File: config.mk
export PLATFORM = asap7
export DESIGN_NAME = coffee_making
export DESIGN_NICKNAME = d
export VERILOG_FILES = /design/src/rtl/coffee_pkg.sv /design/src/rtl/coffee_making.sv
export SDC_FILE = /design/constraint.sdc
export NUM_CORES = 1
export LEC_CHECK = 0
export BUFFER_PORTS_ARGS = -buffer_cell BUFx3_ASAP7_75t_R
export CORE_UTILIZATION = 60
export CORNER = BC
export CTS_CLUSTER_SIZE = 12
export DETAILED_ROUTE_END_ITERATION = 16
export PLACE_DENSITY = 0.89
export SLEW_MARGIN = 0
export SYNTH_ARGS = -nofsm -noshare
export SYNTH_HDL_FRONTEND = slang
export SYNTH_SLANG_ARGS = --single-unit
File: constraint.sdc
# times in ps, capacitances in fF
create_clock -name clk -period 320 [get_ports clk]
set_input_delay 64 -clock clk [delete_from_list [all_inputs] [get_ports clk]]
set_output_delay 64 -clock clk [all_outputs]
set_load 2 [all_outputs]
File: src/rtl/coffee_pkg.sv
// Shared types for the coffee maker sequencer: state encoding and the
// actuator vector layout used to decode outputs from state.
package coffee_pkg;

    typedef enum logic [2:0] {
        IDLE   = 3'd0,
        MW_IN  = 3'd1,
        MW_OUT = 3'd2,
        E_IN   = 3'd3,
        E_OUT  = 3'd4,
        C_IN   = 3'd5,
        C_OUT  = 3'd6,
        DONE   = 3'd7
    } state_t;

    localparam int ACT_W  = 7;
    localparam int P_BIT  = 6;
    localparam int M_BIT  = 5;
    localparam int W_BIT  = 4;
    localparam int C_BIT  = 3;
    localparam int S_BIT  = 2;
    localparam int ST_BIT = 1;
    localparam int F_BIT  = 0;

    // Moore decode: the actuator set each state drives.
    function automatic logic [ACT_W-1:0] act_for(input state_t s);
        logic [ACT_W-1:0] a;
        a = '0;
        case (s)
            MW_IN:  begin a[P_BIT] = 1'b1; a[M_BIT] = 1'b1; a[W_BIT] = 1'b1; end
            MW_OUT: begin a[P_BIT] = 1'b1; end
            E_IN:   begin a[P_BIT] = 1'b1; a[C_BIT] = 1'b1; a[S_BIT] = 1'b1; end
            E_OUT:  begin a[P_BIT] = 1'b1; a[ST_BIT] = 1'b1; end
            C_IN:   begin a[P_BIT] = 1'b1; a[W_BIT] = 1'b1; end
            C_OUT:  begin a[P_BIT] = 1'b1; a[ST_BIT] = 1'b1; end
            DONE:   begin a[F_BIT] = 1'b1; end
            default: a = '0;
        endcase
        return a;
    endfunction

endpackage

File: src/rtl/coffee_making.sv
// Coffee maker sequencer: walks the fill/dose/serve stages on sensor
// handshakes, with a per-stage watchdog that aborts a stalled brew to IDLE.
module coffee_making
    import coffee_pkg::*;
#(
    parameter int unsigned STAGE_TIMEOUT = 255
) (
    input  logic clk,
    input  logic rst,
    input  logic start,
    input  logic mwis,
    input  logic mwos,
    input  logic ewis,
    input  logic ewos,
    input  logic cwis,
    input  logic cwos,
    output logic p,
    output logic m,
    output logic w,
    output logic c,
    output logic s,
    output logic st,
    output logic f
);

    localparam int CW     = (STAGE_TIMEOUT > 0) ? $clog2(STAGE_TIMEOUT + 1) : 1;
    localparam int LAST_I = (STAGE_TIMEOUT > 0) ? int'(STAGE_TIMEOUT) - 1 : 0;
    localparam logic [CW-1:0] LAST    = LAST_I[CW-1:0];
    localparam logic [CW-1:0] CNT_MAX = '1;

    state_t            state_reg, state_next;
    logic [CW-1:0]     cnt_reg, cnt_next;
    logic              wait_st;
    logic              exit_hit;
    logic              timeout_hit;
    logic [ACT_W-1:0]  act;

    // The final cycle of a stall is the one whose count equals TIMEOUT-1,
    // so a wait state is held for exactly STAGE_TIMEOUT cycles.
    generate
        if (STAGE_TIMEOUT == 0) begin : g_no_wdog
            assign timeout_hit = 1'b0;
        end else begin : g_wdog
            assign timeout_hit = (cnt_reg == LAST);
        end
    endgenerate

    always_ff @(posedge clk or negedge rst) begin
        if (!rst) begin
            state_reg <= IDLE;
            cnt_reg   <= '0;
        end else begin
            state_reg <= state_next;
            cnt_reg   <= cnt_next;
        end
    end

    always_comb begin
        state_next = state_reg;
        wait_st    = 1'b1;
        exit_hit   = 1'b0;
        case (state_reg)
            IDLE:   begin wait_st = 1'b0; if (start) state_next = MW_IN; end
            MW_IN:  begin exit_hit = mwis; if (mwis) state_next = MW_OUT; end
            MW_OUT: begin exit_hit = mwos; if (mwos) state_next = E_IN;   end
            E_IN:   begin exit_hit = ewis; if (ewis) state_next = E_OUT;  end
            E_OUT:  begin exit_hit = ewos; if (ewos) state_next = C_IN;   end
            C_IN:   begin exit_hit = cwis; if (cwis) state_next = C_OUT;  end
            C_OUT:  begin exit_hit = cwos; if (cwos) state_next = DONE;   end
            DONE:   begin wait_st = 1'b0; state_next = IDLE; end
            default: begin wait_st = 1'b0; state_next = IDLE; end
        endcase

        if (wait_st && !exit_hit && timeout_hit)
            state_next = IDLE;

        cnt_next = cnt_reg;
        if (state_next != state_reg)
            cnt_next = '0;
        else if (wait_st && cnt_reg != CNT_MAX)
            cnt_next = cnt_reg + 1'b1;

        act = act_for(state_reg);
    end

    assign p  = act[P_BIT];
    assign m  = act[M_BIT];
    assign w  = act[W_BIT];
    assign c  = act[C_BIT];
    assign s  = act[S_BIT];
    assign st = act[ST_BIT];
    assign f  = act[F_BIT];

endmodule

==> impl_metrics.toml <==
[status]
run_status = "finished, final reports clean"

[global_route]
via_count_of_the_first_global_routing_pass = 936
grt_first_pass_wirelength_um = 386
grt_overflow_total = 0
grt_max_degree = 13
grt.total_usage = 0.0684

[worst_setup_path]
critPathKind = "reg -> reg"
crit_path_end_kind = "flop"
worstPathRequired_ps = 337
slowest_stage = "DFFASRHQNx1"
critical_path_fanouts_max = 10
biggest_cell_delay_along_the_critical_path_ps = 73
cell_by_cell_listing_of_the_critical_path = "NAND3x2 -> OAI21x1 -> OR5x1 -> OR3x1 -> XOR2x2 -> AND3x2"
data_arrival_critical_path_ps = 279
worst_setup_path_start_kind = "flop"

[yosys]
dominant_combinational_cell_family_by_area_after_synthesis = "simple AND/OR/NAND/NOR gates"
synth_top_area_share = 0.308
synth_largest_area_cell = "DFFASRHQNx1"
synth.distinct_cells = 34
post_synth_fa_ha_maj_area_fraction = 0
synth_compound_area_frac = 0.203
yosysSeqAreaShare = 0.308
synth_area_per_cell_sq_um = 0.137
synthSimpleGateAreaFrac = 0.370
netlist_top_cells_area = "DFFASRHQNx1 (31%), AND3x1 (6.5%), AND2x2 (5.2%)"
ys_seq_elements = 11
syn_inst = 99
syn-cell-area_sq_um = 13.5
synth_xor_area_frac = 0.0355
yosys_warnings = 1

[timing]
setup_ws_ps = 57.6
crit_path_time_final_ps = 262
finalClockSkew_ps = 1.78
final.period_utilization = 0.820
setup-violations-final = 0
finalMaxSlewViolations = 0
fmaxAchievable_mhz = 3810
final_hold_viol_count = 0
worst_slew_margin_rel = 0.751
worstMarginPinSlew_ps = 79.7
grt_setup_unrepaired = "no"
finalSetupTns_ps = 0

[layout]
final_cell_mix = "BUFx3 (15), DFFASRHQNx1 (11), TIEHIx1 (11), INVx1 (10), AND3x1 (10)"
final_util = 0.749
flip_flop_count_of_the_largest_register_all_copies_and_words_added = 8
mostFrequentLayoutCell = "BUFx3"
cell_area_after_layout_sq_um = 16.2
final_stage_net_count = 133
n_antenna_cell = 0
area_growth_pct = 19.3
final_layout_size_suffix_gt1_frac = 0.407

[clock_tree]
clock_path_buffers = 2
cts_setup_buffers = 0
post_cts_resize_count = 0
cts_tree = "done"
ctsRootBufferMaster = "BUFx2"
cts_made_buffers = 3
postCtsHoldBufs = 0
clock_tree.htree_level_count = 1
cts.reportedPaths.clkPinSlew_ps = 16
clk_latency_ps = 30
clock-sinks = 11

[detailed_routing]
wl_m2_um = 74
route.detailed.wl_per_inst_um = 1.44
first_pass_iteration_count_of_the_detailed_router = 2
total_wirelength_of_the_detailed_routed_design_um = 226
drt-vias-per-instance = 6.20
m4_wirelength_um = 28
m3_wirelength_um = 117
num_vias = 974
remaining_antenna_violation_count = 0
detailedRoute.firstIterationViolations = 22
drt_drc_violations_left = 0

[job]
max-cap-violations = 0

[floorplanning]
floorplan.die_area_sq_um = 45.6
rows = 17
die_height_um = 6.75
design.portCount = 16
coreArea_sq_um = 21.6
initial_utilization = 0.628
fp.dieW_um = 6.75

[power_and_ir_drop]
clockPowerShare = 0.135
comb_power_share = 0.630
max-vdd-ir-drop_uv = 7570
seq_power_share = 0.235
p_per_area_mw_per_mm2 = 23700
power_uw = 384
power_spent_charging_and_discharging_nets_uw = 174
power.static_leakage_nw = 8.34
intPower_uw = 209
switching_share = 0.454

[place]
post_dp_cell_area_sq_um = 15.7
place_worst_setup_slack_ps = 62.2
dp_hpwl_um = 178
place_congestion = 0.523
place.port_buffers = 15

[worst_hold_path]
worstHoldPathType = "in -> async"
cell families after synthesis:
group                  count (synthesis)
buffers and inverters                 16
AO/OA/AOI/OAI                         20
AND/OR/NAND/NOR                       48
flip-flops                            11
XOR/XNOR                               3
other                                  1
cell usage after synthesis (all sizes together):
| master | n |
|---|---|
| AO31 | 1 |
| NAND3 | 1 |
| XOR2 | 2 |
| AO211 | 2 |
| OR5 | 2 |
| AND2 | 10 |
| NOR3 | 3 |
| NOR2 | 4 |
| XNOR2 | 1 |
| OR4 | 1 |
| AO21 | 5 |
| AND5 | 1 |
| BUF | 5 |
| AND3 | 11 |
| AOI21 | 3 |
| NAND2 | 6 |
| TIEHI | 1 |
| OA33 | 1 |
| OAI21 | 3 |
| OR3 | 4 |
| OA21 | 2 |
| OA31 | 2 |
| DFFASRHQN | 11 |
| OA211 | 1 |
| INV | 11 |
| OR2 | 1 |
| AND4 | 4 |
final cells by class:
| cell class | count | area (sq um) |
|---|---|---|
| tap | 34 | 0.991 |
| tie | 11 | 0.481 |
| sequential | 11 | 4.17 |
| fill | 120 | 5.41 |
| clock buffer | 4 | 0.452 |
| timing repair buffer | 15 | 1.31 |
| inverter | 11 | 0.496 |
| multi-input combinational | 71 | 8.25 |
worst max-delay path: cells and delay by family, from the launching register on:
kind	cells	cell delay (ps)
xor gates and xnor gates	1	25
AOI/OAI and AO/OA	1	24
and+or+nand+nor	4	125
DFF	1	73
power by group through the flow:
stage | Clock, mW | Sequential, mW | Combinational [mW]
after floorplan | 0 | 0.0654 | 0.243
after global placement | 0 | 0.0907 | 0.239
after detailed placement | 0 | 0.0916 | 0.240
after CTS | 0.0519 | 0.0904 | 0.241
after global routing | 0.0531 | 0.0921 | 0.251
final | 0.0516 | 0.0903 | 0.242
routing by layer:
layer / global-route usage / share of wire
M2: 0.155 / 0.33
M3: 0.135 / 0.52
M4: 0.0298 / 0.12
M5: 0.0158 / 0.027
M6: 0 / 0
M7: 0 / 0
path summary, 6_finish.rpt:
kind,cells after the start,slack [ps],startpoint,endpoint
max,6,58,state_reg[1],cnt_reg[5]
min,1,28,rst,cnt_reg[0]
max reg2reg,6,58,state_reg[1],cnt_reg[5]
min reg2reg,2,53,cnt_reg[7],cnt_reg[7]
max in group asynchronous,1,280,rst,cnt_reg[7]
min in group clk,3,49,start,state_reg[0]
metrics by stage:
step,hold slack [ps],std cells
final,28.0,157
after detailed placement,51.7,153
after CTS,27.7,157
after global routing,27.6,157
after floorplan,47.1,109
after global placement,50.9,153
Note: power is estimated with default switching activity, not from simulation.
